===== src/rtl/uart_fifo.sv =====
// uart_fifo - parametrised synchronous byte FIFO with a first-word-fall-through read side.
// It replaces the single-register UART holding stage and absorbs bursts of up to DEPTH words.
//
// Parameters: DATA_W (word width), DEPTH (entries, power of two, >=2),
//             AF_LEVEL (almost_full threshold, 1..DEPTH)
// Ports:
//   clk          system clock, rising edge
//   reset        synchronous active-high reset
//   wr_en        write request
//   wr_data      word to write
//   full         count == DEPTH
//   almost_full  count >= AF_LEVEL
//   rd_en        pop request
//   rd_data      head word, zero when empty
//   rd_valid     FIFO non-empty
//   count        occupancy 0..DEPTH
// Optional build macro UART_FIFO_OVF_EN adds the following ports:
//   ovf_clr      clears the sticky overflow flag
//   overflow     sticky flag, set when a write is dropped on a full FIFO
module uart_fifo #(
  parameter int DATA_W   = 8,
  parameter int DEPTH    = 16,
  parameter int AF_LEVEL = 14
) (
  input  logic                     clk,
  input  logic                     reset,
  input  logic                     wr_en,
  input  logic [DATA_W-1:0]        wr_data,
  output logic                     full,
  output logic                     almost_full,
  input  logic                     rd_en,
  output logic [DATA_W-1:0]        rd_data,
  output logic                     rd_valid,
  output logic [$clog2(DEPTH):0]   count
`ifdef UART_FIFO_OVF_EN
  ,
  input  logic                     ovf_clr,
  output logic                     overflow
`endif
);

  localparam int AW = $clog2(DEPTH);
  localparam int CW = AW + 1;

  logic [DATA_W-1:0] mem [DEPTH];
  logic [AW-1:0]     wr_ptr;
  logic [AW-1:0]     rd_ptr;
  logic              rd_acc;
  logic              wr_acc;

  // Status flags decode the registered occupancy only, never the request inputs.
  assign full        = (count == CW'(DEPTH));
  assign rd_valid    = (count != '0);
  assign almost_full = (count >= CW'(AF_LEVEL));

  // A pop frees a slot in the same edge, so a full FIFO still takes a write alongside a pop.
  // An empty FIFO ignores the pop even if a write lands in the same edge (no bypass).
  assign rd_acc = rd_en && rd_valid;
  assign wr_acc = wr_en && (!full || rd_acc);

  assign rd_data = rd_valid ? mem[rd_ptr] : '0;

  // Storage carries no reset; only the pointers and count decide what is visible.
  always_ff @(posedge clk) begin
    if (wr_acc && !reset) begin
      mem[wr_ptr] <= wr_data;
    end
  end

  always_ff @(posedge clk) begin
    if (reset) begin
      wr_ptr <= '0;
      rd_ptr <= '0;
      count  <= '0;
    end else begin
      if (wr_acc) begin
        wr_ptr <= wr_ptr + 1'b1;
      end
      if (rd_acc) begin
        rd_ptr <= rd_ptr + 1'b1;
      end
      case ({wr_acc, rd_acc})
        2'b10:   count <= count + 1'b1;
        2'b01:   count <= count - 1'b1;
        default: count <= count;
      endcase
    end
  end

`ifdef UART_FIFO_OVF_EN
  // Set wins over clear so a drop in the clearing cycle is not lost.
  always_ff @(posedge clk) begin
    if (reset) begin
      overflow <= 1'b0;
    end else if (wr_en && !wr_acc) begin
      overflow <= 1'b1;
    end else if (ovf_clr) begin
      overflow <= 1'b0;
    end
  end
`endif

endmodule


===== config.mk =====
export PLATFORM = asap7
export DESIGN_NAME = uart_fifo
export DESIGN_NICKNAME = d
export VERILOG_FILES = /design/src/rtl/uart_fifo.sv
export SDC_FILE = /design/constraint.sdc
export NUM_CORES = 1
export LEC_CHECK = 0
export ABC_AREA = 1
export BUFFER_PORTS_ARGS = -buffer_cell BUFx2_ASAP7_75t_R
export CAP_MARGIN = 20
export CORE_UTILIZATION = 55
export CORNER = BC
export CTS_CLUSTER_SIZE = 16
export DETAILED_ROUTE_END_ITERATION = 8
export GPL_TIMING_DRIVEN = 0
export MAX_ROUTING_LAYER = M5
export PLACE_DENSITY = 0.74
export SYNTH_ARGS = -nofsm -noshare
export SYNTH_HDL_FRONTEND = slang
export SYNTH_SLANG_ARGS = --single-unit
export TNS_END_PERCENT = 100

===== constraint.sdc =====
# times in ps, capacitances in fF
create_clock -name clk -period 625 [get_ports clk]
set_clock_uncertainty 10 [all_clocks]
set_input_delay 31.25 -clock clk [delete_from_list [all_inputs] [get_ports clk]]
set_output_delay 31.25 -clock clk [all_outputs]
set_load 1 [all_outputs]

Yosys cells after proc, flatten, opt, wreduce, memory -nomap -nowiden --
Memory sizes are Yosys's and may differ from the RTL's. A register that Yosys moved wholly into a read port is not among the register bits. Cells that the tools add are included.
Operators by class: $add $sub $neg 4, magnitude comparators 1, eq/ne operators 3, mux-type cells 6, reduce and logical (&&, ||, !) cells 8
Operators by type and width (count):
- $pmux 5 s2 | 1
- $add 4x1->4 const B | 2
- $mux 4 | 2
- $mux 8 | 1
- $add 5x1->5 const B | 1
- $eq 5x5->1 const B | 1
- $ge 5x4->1 const B | 1
- $reduce_bool 5->1 | 1
- $sub 5x1->5 const B | 1
- $logic_and 1x1->1 | 3
- $eq 2x1->1 const B | 1
- $eq 2x2->1 const B | 1
- $logic_not 1->1 | 2
- $mux 1 | 2
- $reduce_bool 2->1 | 1
- $logic_or 1x1->1 | 1
Storage, ports and cells: flip-flop bits (word level) 13, RAM bits 128, input port bits 12, output and inout port bits 16, word-level logic and storage cells 26, memories 1
Memory list:
- mem | depth 16, bits a word 8, read ports 1, clocked after Yosys merged registers in 1, write ports 1, line 45 | logic [DATA_W-1:0] mem [DEPTH];

Logic depth before layout (Yosys ltp) --
Gate-level depths: netlist (run 1).
word-level depth 7, gate-level depth with buffers 13, mapped depth without buffers 13

Least setup slack after synthesis (run 1) --
Ideal clock, no wire load.
path type register -> register, from reg count[3], to reg count[3], setup time 9.7 ps, arrival time 262.6 ps, required time 605.3 ps, path slack 342.6 ps, stages on the path, launching flop included 14, path buffers 0, clock period less this slack 282.4 ps, cell sequence DFFHQNx1 > NAND2x2 > NOR2x2 > AOI21x1 > NAND2x1 > INVx1 > FAx1 > INVx1 > FAx1 > INVx1 > OAI21x1 > NAND2x1 > AND2x2 > NOR2x1
Between the ends: longest elaborated chain between the ends 6, elaborated cells on any way between the ends 12, those cells by class add/sub (2); eq/ne (3); mux (1); reduce/logical (6)
Ends and longest elaborated chain:
- start: declaration | line 34 | output logic [$clog2(DEPTH):0] count
- start signal: assignment | line 83 | 2'b10: count <= count + 1'b1;
- start signal: assignment | line 84 | 2'b01: count <= count - 1'b1;
- start signal: assignment | line 85 | default: count <= count;
- $eq 5x5->1 / $reduce_bool 5->1 (equally long branches) | line 52, 53
- $logic_not 1->1 / $logic_and 1x1->1 (equally long branches) | line 59, 58
- $logic_or 1x1->1 | line 59 | assign wr_acc = wr_en && (!full || rd_acc);
- $logic_and 1x1->1 | line 59
- $eq 2x1->1 / $eq 2x2->1 (equally long branches) | line 82 | case ({wr_acc, rd_acc})
- $pmux 5 s2 / $reduce_bool 2->1 (equally long branches)
Several ways; a longest one is shown, not always the timed one. A chain may end at the register's enable or synchronous reset.

==> summary by stage, run 1 <==
Run status
The flow ran to the end, and the final reports show no timing, DRC or antenna violations.

Timing
The fmax is 3220 MHz. The max-slew violation count is 0. In the finished design, the share of the clock period the worst path needs comes to 0.496.

The setup violation total in the final timing report is 0. Headroom to the max-slew limit came out at 0.743. The final number of hold-violating endpoints is 0. The minimum period implied by the final worst setup slack is 310 ps.

The setup TNS is 0 ps. Setup repair after global routing left no endpoint under its margin. For the pin with the worst max-slew slack, the measured transition is roughly 80 ps.

Synth
For this run, the leading register cell type out of synthesis is DFFHQNx1_ASAP7_75t_R. Of the total synthesized cell area, the portion taken by full adders, half adders and majority gates is 0.00290. Ranked by instance count, the synthesized netlist is headed by DFFHQNx1_ASAP7_75t_R, AOI21x1_ASAP7_75t_R, AO21x1_ASAP7_75t_R. The share of the synthesized area in the top cell type is 0.300. The number of instances in the synthesized netlist is slightly above 1,000. The fraction of synthesis flops using an asynchronous set or reset pin is 0. The number of synthesis warnings is 1.

In the post-synthesis netlist, the biggest area contributors are DFFHQNx1_ASAP7_75t_R, AOI21x1_ASAP7_75t_R, NOR3x1_ASAP7_75t_R. The most repeated cell in the gate-level netlist after synthesis is DFFHQNx1_ASAP7_75t_R. The largest total area in the synthesized netlist belongs to DFFHQNx1_ASAP7_75t_R. The cell area after synthesis is 141 µm². The count of distinct cell types in the synthesized netlist is 31. The dominant combinational cell family by area after synthesis is simple AND/OR/NAND/NOR gates. The share of synthesized area occupied by flip-flops and latches is 0.300. The number of nets handed over by synthesis was around 1,000. The compound-gate portion of the synthesized area was 0.249. In this run, synthesis produced a sequential element count of between 100 and 150. Of the total synthesized cell area, the portion taken by XOR and XNOR cells is 0.00228. Of the total synthesized cell area, the portion taken by AND, OR, NAND and NOR gates is 0.321. Dividing the synthesized area by the synthesized cell count gives 0.140 µm².

Clock network
Counting the buffers created by CTS gives 17. The TritonCTS clock tree is done. The root buffer cell chosen for the clock tree is BUFx4_ASAP7_75t_R. The clock-pin transition on the worst setup and hold timing paths is 13 ps. The maximum buffer depth of the clock tree is 2. The number of clock sinks is between 100 and 150.

The number of setup buffers added after CTS is 0. The total number of H-tree levels is 4. Clock latency on the worst-skew pair, taken at its later pin, is 65 ps.

Critical path
The largest stage delay on the critical path is 41 ps. Among all stages on the critical path, the largest delay is contributed by BUFx2_ASAP7_75t_R. The critical setup path kind is flip-flop to primary output. In this run the worst setup path terminates at rd_data[2]. The length in cells of the worst reg-to-reg path is 13. In this run the critical register-to-register path is captured at count[3]$_SDFFE_PP0P_. The worst flop-to-flop path startpoint is count[3]$_SDFFE_PP0P_. For flop-to-flop paths, the worst setup slack is 333 ps.

The largest fanout of any net on the critical path is 10. The arrival time of the worst setup path is 269 ps. The required time of the critical path is 584 ps.

The type of destination of the critical path is a primary output. The most used cell along the critical path is BUFx2_ASAP7_75t_R. The critical path goes through BUFx2 > INVx1 > BUFx2 > AOI21x1 > OAI21x1 > AOI21x1 > BUFx2. The worst setup path is launched from a flip-flop.

GRT
Entering global routing, the biggest net connects 17 pins. The total overflow left after global routing is 0. The first global-routing pass estimated 4540 µm of wire. The via count of the first global-routing pass is 8,184. In the global route stage, M3 resource usage came out at 0.227. The highest-utilization routing layer at the global route stage is M2. The fraction of M4 tracks used by global routing is 0.0338. For this run, global-route usage on M2 was measured as 0.280. The global-route usage over all layers is 0.150.

Place
The port buffer count is 19. The HPWL after detailed placement is about 2200 µm. The routability congestion estimate is just under 0.7.

Finish
The area growth from synthesis to final layout is 8.82%. The final net count is around 1,100. The share of post-route cells with drive strength above 1 is 0.294. The number of antenna diodes in the final layout is 0.

Routing
For this run, the detailed router's first-pass iteration total came to 6. The wire length per cell after detailed routing is between 2 and 2.5 µm. The overall via count from detail_route is 8,735.

In the routed layout, each cell is associated on average with a via count of 7.29. The count of nets left with antenna violations after detail routing is 0. The starting DRC count in detailed routing is between 100 and 150.

The remaining routing DRC violations is 0. The total wire length after detailed routing is 2970 µm.

Power and ir drop
The switching portion of total power is 0.359. The internal portion of the total power is 851 µW. Dividing total power by cell area gives a power density of between 8000 and 9000 nW/µm². Summed over all nets, the switching power comes to ~480 µW.

The clock share of power is 0.286. The share of total power dissipated in combinational logic is 0.364. The share of total power dissipated in sequential elements is 0.350.

Summed over all cells, the static leakage comes to 0.0935 µW. The worst-case IR drop observed on VDD is around 4.6 mV. The power consumption is 1330 µW.

Run
Max-cap violations in this run came to 0.

Floorplanning
For this design the top-level I/O count stands at 28. The total die area is 324 µm². From bottom edge to top edge, the die measures 18.0 µm. The die extent in x is 18.0 µm.

The core region area is around 250 µm². The starting density of the core is 0.564. Row generation in the floorplan step produced between 50 and 60 rows.

Worst hold path
Counting instances, the worst hold path has a depth of 5. In this run the worst hold path is classified as input port to flip-flop.
-- state kept, by name, summed over array words and instances, names as in the netlist, named ones only --
signal and flops:
mem 128, count 5, rd_ptr 4, wr_ptr 4
-- layout make-up --
type / instances / area (µm²)
Buffer: 97 / 12.2
Tap cell: 116 / 3.38
Inverter: 123 / 5.41
Clock buffer: 21 / 4.48
Sequential cell: 145 / 42.3
Fill cell: 1304 / 96.3
Timing Repair Buffer: 42 / 3.06
Multi-Input combinational cell: 644 / 80.9
Clock inverter: 11 / 1.50
-- metal layers --
| metal | up-vias | wire (µm) | part of all wire |
|---|---|---|---|
| M1 | 3375 | - | - |
| M3 | 439 | 1450 | 0.49 |
| M7 | - | 0 | 0 |
| M6 | 0 | 0 | 0 |
| M5 | 0 | 43 | 0.014 |
| M4 | 41 | 285 | 0.096 |
| M2 | 4880 | 1200 | 0.40 |
-- kinds of logic after synthesis --
logic type | Yosys count
buffers and inverters | 220
AO/OA/AOI/OAI | 338
flip-flops | 145
AND/OR/NAND/NOR | 302
adder cells (fa/ha/maj) | 2
XOR/XNOR | 2
-- worst min-delay path by stage --
stage	from	to	slack, ps
2_1_floorplan	reset	flip-flop	27
3_3_place_gp	mem[15][0]$_DFFE_PP_	mem[15][0]$_DFFE_PP_	35
3_5_place_dp	mem[15][0]$_DFFE_PP_	mem[15][0]$_DFFE_PP_	36
4_1_cts	reset	flip-flop	6
5_1_grt	reset	flip-flop	5
6_report	reset	rd_ptr[2]$_SDFFE_PP0P_	8
-- critical path, delay by kind of cell (launching register included) --
| kind | cells | cell delay (ps) |
|---|---|---|
| AOI/OAI and AO/OA | 3 | 40 |
| buffers and inverters | 4 | 120 |
| DFF | 1 | 40 |
-- power by group through the flow --
stage	sequential, µW	combinational (µW)	clock (µW)
final	465	484	380
after global routing	467	504	391
after CTS	465	484	381
after detailed placement	477	479	0
after global placement	476	476	0
after floorplan	472	396	0
-- per-stage QoR --
| stage | utilization | area, µm² | hold slack, ps | setup slack, ps | instances |
|---|---|---|---|---|---|
| final | 0.614 | 153 | 7.61 | 315 | 1199 |
| after global routing | 0.614 | 153 | 5.28 | 306 | 1199 |
| after CTS | 0.614 | 153 | 5.73 | 315 | 1199 |
| after detailed placement | 0.583 | 146 | 35.5 | 326 | 1144 |
| after global placement | 0.583 | 146 | 35.3 | 328 | 1144 |
| after floorplan | - | 141 | 27.1 | 343 | 1009 |
-- cells in the final DEF (no fill, tap or decap), drive strengths merged --
cell     Yosys  routed
NAND2       13      13
NOR3       131     131
BUF         97     160
NOR2       145     145
AND2         6       6
OR3          1       1
CKINVDC      0       2
INV        123     132
FA           2       2
DFFHQN     145     145
AO21       132     132
AOI21      143     143
NAND3        1       1
AOI22        1       1
OAI21       25      25
AND3         5       5
OA21        37      37
XOR2         2       2
-- what timing repair did --
item / CTS / global route
gates resized for setup: 0 / 0
hold buffers: 23 / 0
hold endpoints to repair: 56 / 0
No activity file was read; power rests on OpenSTA's default activity.
==> inputs of run 2 (changes only) <==
clock period = 310 ps   (was 625 ps; I/O delays follow)
==> run 2 against run 1 <==
  * Flip-flop and latch count stayed put
  * Cell count up 1.7%
  * Hold slack lost 2.0 ps
  * Clock power grew 100%
  * Clock-buffer cell count did not move
  * Sequential share of layout area down 0.26 points
==> summary by stage, run 2 (synthesis results as in run 1) <==
Routing
The first routing iteration left 147 violations. In the detailed route, the total length drawn on M4 is 290 µm. In the routed design, unresolved DRC markers number 0.

For this block, the routed nets add up to around 3000 µm of wire. The pre-antenna-repair detailed-routing pass consisted of 4 iterations. Dividing the detail-routed via count by the number of cells gives a little over 7. Routed signal wires occupy layers up through M5. The detail route stage leaves a number of antenna-violating nets equal to 0.

Summed over all nets, wire length on M3 after detailed routing comes to 1470 µm. The overall via count from detail_route is 8,831. The wire length on M2 is about 1200 µm.

The wire length per cell after detailed routing is 2.47 µm.

Finish
The leading cell type in the layout, fill and taps excluded is DFFHQNx1_ASAP7_75t_R. More flip-flops sit in one register than any other, and that register is mem. The share of post-route cells with drive strength above 1 is 0.306.

The final net count is approximately 1,100. In the layout the commonest cells are DFFHQNx1_ASAP7_75t_R, AOI21x1_ASAP7_75t_R, AO21x1_ASAP7_75t_R, INVx1_ASAP7_75t_R, BUFx2_ASAP7_75t_R. The area growth from synthesis to layout is 9.86%. The count of antenna diodes in the layout is 0. The final cell utilization of the core is 0.620. The largest registers in the layout are mem: 128 flops, count: 5 flops.

The flip-flop count of the largest register after layout is roughly 130. Across the whole layout, storage elements account for 42.3 µm². The multi-input combinational cells in the finished layout cover a total of 80.9 µm².

Counting the fill cells in the layout gives 1,306.

Critical path
In this run the worst setup path terminates at rd_data[2]. The critical setup path kind is flip-flop to primary output. The length in cells of the worst reg-to-reg path is 13. Along the worst path, the maximum fanout reaches 10.

The worst setup path is launched from a flip-flop. The endpoint identified for the worst register-to-register timing path is count[3]$_SDFFE_PP0P_. The setup check on the worst reg-to-reg path leaves a slack of 18 ps. The worst flop-to-flop path startpoint is count[3]$_SDFFE_PP0P_. For the worst setup path, the data required time is around 280 ps. The type of destination of the critical path is a primary output. The arrival time of the worst setup path is 269 ps.

Power and ir drop
For this design the static power due to leakage is ~0.095 µW. Across the VDD grid, the largest voltage drop is 9.20 mV. For this design the ratio of total power to cell area is 17,300 nW/µm². The design draws 2680 µW.

Floorplanning
The starting density of the core is 0.564. Measured along the x axis, the die boundary spans 18.0 µm. The row count is 58. From bottom edge to top edge, the die measures ~18 µm. The total I/O pin count is 28. The floorplan step defined a die boundary enclosing approximately 320 µm². The core region area is 249 µm².

Clock network
The number of gates resized after cts is 0. TritonCTS built the clock tree. The count of buffers added by post-CTS timing repair for setup is 0.

The number of clock buffers added by TritonCTS is 17. The total number of H-tree levels is 4. The maximum buffer depth of the clock tree is 2. At the later pin of the worst-skew pair, clock insertion delay measures about 65 ps. The tree built by TritonCTS fans out to 145 sinks.

The cell chosen for the clock root is BUFx4_ASAP7_75t_R. The hold buffer count at cts is 43. After clock tree synthesis, the clock-pin slew on the worst setup and hold paths is roughly 16 ps.

Timing
The fmax is 3400 MHz. The setup TNS is 0 ps. The max-slew violation count was 0. Setup repair after global routing left no endpoint under its margin. The minimum period implied by the final worst setup slack is 294 ps. The final number of hold-violating endpoints is 0.

In the finished design, the share of the clock period the worst path needs comes to 0.949. For the pin with the worst max-slew slack, the measured transition is between 80 and 90 ps. Measured against its own limit, the worst slew margin works out to 0.730. The setup violation total in the final timing report is 0. The worst hold-check slack is 5.57 ps.

GRT
The via count of the first global-routing pass is 8,312. The first global-routing pass estimated between 4000 and 5000 µm of wire. Global routing finished with a remaining overflow of 0. Entering global routing, the biggest net connects 17 pins. Across every metal layer, demand over resource in global routing totals 0.151.

Run
Max-cap violations in this run came to 0.

Place
At the end of routability-driven placement, the weighted congestion stood at about 0.69. During placement, the flow inserted port buffers numbering 19. The wire-length estimate of the detail-placed layout is about 2200 µm.

Worst hold path
The class of the tightest hold or removal check is input port to flip-flop. Along the worst hold path, the cell count comes to 6.

Run status
The run finished with clean final reports.
-- run 2: how the worst min path moves through the flow --
stage,startpoint,endpoint,slack (ps)
after floorplan,reset,flip-flop,11
after global placement,wr_data[6],mem[7][6]$_DFFE_PP_,28
after detailed placement,wr_data[6],mem[7][6]$_DFFE_PP_,28
after CTS,wr_en,count[4]$_SDFFE_PP0P_,4
after global routing,reset,rd_ptr[0]$_SDFFE_PP0P_,5
final,wr_en,wr_ptr[3]$_SDFFE_PP0P_,6
-- run 2: area by class of cell --
cell class	instances	share of cell area
multi-input cells	644	0.523
flip-flops and latches	145	0.273
plain buffers	97	0.0786
inverters	123	0.0350
repair buffers	62	0.0292
clock buffers	21	0.0289
well taps	116	0.0219
clock inverters	11	0.00971
-- run 2: layer usage --
metal / vias up / GRT usage
M1: 3414 / -
M2: 4887 / 0.281
M3: 489 / 0.229
M4: 41 / 0.0363
M5: 0 / 0.0192
M6: 0 / -
M7: - / -
-- run 2: where the power goes --
part / internal, µW / switching [µW] / total (µW)
sequential: 874 / 63.3 / 938
combinational: 413 / 567 / 979
clock: 432 / 334 / 766
total: 1720 / 964 / 2680
-- run 2: critical path, stage by stage (launching register included) --
cell                  delay (ps)
DFFHQNx1_ASAP7_75t_R          39
BUFx2_ASAP7_75t_R             28
INVx1_ASAP7_75t_R             34
BUFx2_ASAP7_75t_R             41
AOI21x1_ASAP7_75t_R           19
OAI21x1_ASAP7_75t_R           10
AOI21x1_ASAP7_75t_R           11
BUFx2_ASAP7_75t_R             17
-- run 2: per-stage QoR --
stage	cell area (µm²)	instances	setup WS (ps)
after detailed placement	146	1144	11.2
after CTS	155	1219	16.1
final	155	1219	15.9
after floorplan	141	1009	27.6
after global placement	146	1144	13.1
after global routing	155	1219	0.773
==> inputs of run 3 (changes only) <==
CAP_MARGIN = unset   (was 20)
RECOVER_POWER = 50   (was unset)
==> run 3 against run 2 <==
  * Largest cell class unchanged
  * Largest power group unchanged
  * Fmax fell by 0.89%
  * Register-to-register slack got worse by 2 ps
  * Sequential share of layout area rose by 0.22 points
==> summary by stage, run 3 (synthesis results as in run 1) <==
Timing
The max-slew violation count was 0. In this run the tightest slew margin relative to its limit is 0.663. The final number of hold-violating endpoints came to 0. The minimum period implied by the final worst setup slack is about 300 ps. In the post-route analysis, the smallest setup slack over all paths is 13.3 ps.

The worst hold-check slack is 3.77 ps. At the pin with the least slew margin, the transition time is 108 ps. The fmax is 3370 MHz. In the finished design, the share of the clock period the worst path needs comes to 0.957. Setup repair after global routing left no endpoint under its margin.

The setup TNS is 0 ps. The setup violation total in the final timing report is 0.

Floorplanning
The row count is 58. In this run the horizontal extent of the chip is 18.0 µm. The vertical extent of the die is 18.0 µm. The core region is roughly 250 µm².

The starting density of the core is 0.564. The die covers about 320 µm². During I/O placement, the number of pins put on the boundary was 28.

GRT
Summed over all layers, the global routing overflow is 0. Entering global routing, the biggest net connects 17 pins. The via count of the first global-routing pass is between 8,000 and 9,000. The first global-routing pass estimated roughly 4600 µm of wire. The global-route usage over all layers is 0.151.

Routing
The detail-routed via count per cell is 7.22. The count of nets left with antenna violations after detail routing is 0. The number of search-and-repair iterations in the first detailed-routing pass is 7. The remaining routing DRC violations is 0. Wires add up to approximately 3000 µm.

The starting DRC count in detailed routing is between 100 and 150. Detailed routing inserted a total of 8,804 vias. The wire length per cell after detailed routing is 2.47 µm.

Clock network
The count of buffers added by post-CTS timing repair for setup is 0. The tree built by TritonCTS fans out to 145 sinks. The tree is rooted in a BUFx4_ASAP7_75t_R. In this run, post-CTS hold repair placed 43 buffers. After clock tree synthesis, the clock-pin slew on the worst setup and hold paths is approximately 16 ps. Post-CTS repair changed the size of 0 cells. TritonCTS created 17 clock buffers. The H-tree generated during clock tree synthesis spans 4 levels. No sink is reached through more buffers than the 2 on the longest clock path. The clock latency reported for the late side of the worst-skew pair is 65 ps. TritonCTS built the clock tree.

Finish
The count of antenna diodes in the layout is 0. The area growth from synthesis to layout is 8.98%. In the final layout, the share of cells above drive strength 1 is 0.302.

Ranked by flip-flop count, first place goes to mem. The final net count is 1,104. The flip-flop count of the largest register after layout is 128. Leaving out fill and tap cells, the most frequent cells in the layout are DFFHQNx1_ASAP7_75t_R, AOI21x1_ASAP7_75t_R, AO21x1_ASAP7_75t_R, INVx1_ASAP7_75t_R, BUFx2_ASAP7_75t_R.

The largest registers in the layout are mem: 128 flops, count: 5 flops. The leading cell type in the layout, fill and taps excluded is DFFHQNx1_ASAP7_75t_R.

Critical path
The critical path in this run is classified as flip-flop to primary output. The largest delay contributor family on the critical path is buffers and inverters. The type of destination of the critical path is a primary output.

The largest stage delay on the critical path is around 41 ps. STA classifies the critical path startpoint as a flip-flop. Data arrives at the worst endpoint at 271 ps.

The number of buffers and inverters on the critical path is 4. The cell at the slowest stage of the critical path is BUFx2_ASAP7_75t_R. The signal on the critical path passes through BUFx2 > INVx1 > BUFx2 > AOI21x1 > OAI21x1 > AOI21x1 > BUFx2. The most used cell along the critical path is BUFx2_ASAP7_75t_R. The required time of the critical path is 285 ps.

In this run the worst path has a maximum fanout of 10.

Run
Max-cap violations in this run came to 0.

Worst hold path
The class of the tightest hold or removal check is input port to flip-flop.

Place
Detailed placement ended at an HPWL of 2170 µm. During placement, the flow inserted port buffers numbering 19. The routability congestion estimate is 0.688.

The worst setup slack after placement is 11.2 ps.

Power and ir drop
The leakage component of the power is 0.0920 µW. Dividing total power by cell area gives a power density of ~17,000 nW/µm². IR analysis of the VDD net gives a maximum drop of 9.18 mV.

Run status
The run finished with clean final reports.
## run 3: final timing paths
path | start | to | slack [ps] | cells after the start
max | flip-flop | rd_data[2] | 13 | 7
min | wr_en | wr_ptr[3]$_SDFFE_PP0P_ | 4 | 6
min reg2reg | mem[8][4]$_DFFE_PP_ | mem[8][4]$_DFFE_PP_ | 36 | 2
max reg2reg | count[3]$_SDFFE_PP0P_ | mem[11][4]$_DFFE_PP_ | 16 | 9
## run 3: per-layer routing
metal | vias up | global-route usage | routed length, µm
M1 | 3414 | - | -
M2 | 4877 | 0.281 | 1200
M3 | 456 | 0.229 | 1460
M4 | 57 | 0.0363 | 293
M5 | 0 | 0.0192 | 51
M6 | 0 | - | 0
M7 | - | - | 0
## run 3: power by group
| part | internal [µW] | total, µW | switching (µW) |
|---|---|---|---|
| sequential | 874 | 937 | 63.2 |
| clock | 432 | 767 | 335 |
| combinational | 408 | 974 | 566 |
## run 3: cell type report
type	count	area, µm²
Buffer	97	11.3
Multi-Input combinational cell	644	80.6
Fill cell	1313	96.0
Clock buffer	21	4.48
Clock inverter	11	1.50
Inverter	123	5.41
Sequential cell	145	42.3
Tap cell	116	3.38
Timing Repair Buffer	62	4.52
## run 3: tightest hold or removal path, stage by stage
cell                 delay [ps]
BUFx2_ASAP7_75t_R            10
BUFx2_ASAP7_75t_R            12
BUFx2_ASAP7_75t_R            13
OAI21x1_ASAP7_75t_R          10
AO21x1_ASAP7_75t_R           16
AND2x2_ASAP7_75t_R           14
## run 3: metrics by stage
step                instances  utilization  cell area (µm²)  power [µW]
finish                   1219        0.615              153        2680
CTS                      1219        0.620              155        2680
global route             1219        0.615              153        2740
global placement         1144        0.583              146        1920
detailed placement       1144        0.583              146        1930
floorplan                1009            -              141        1750
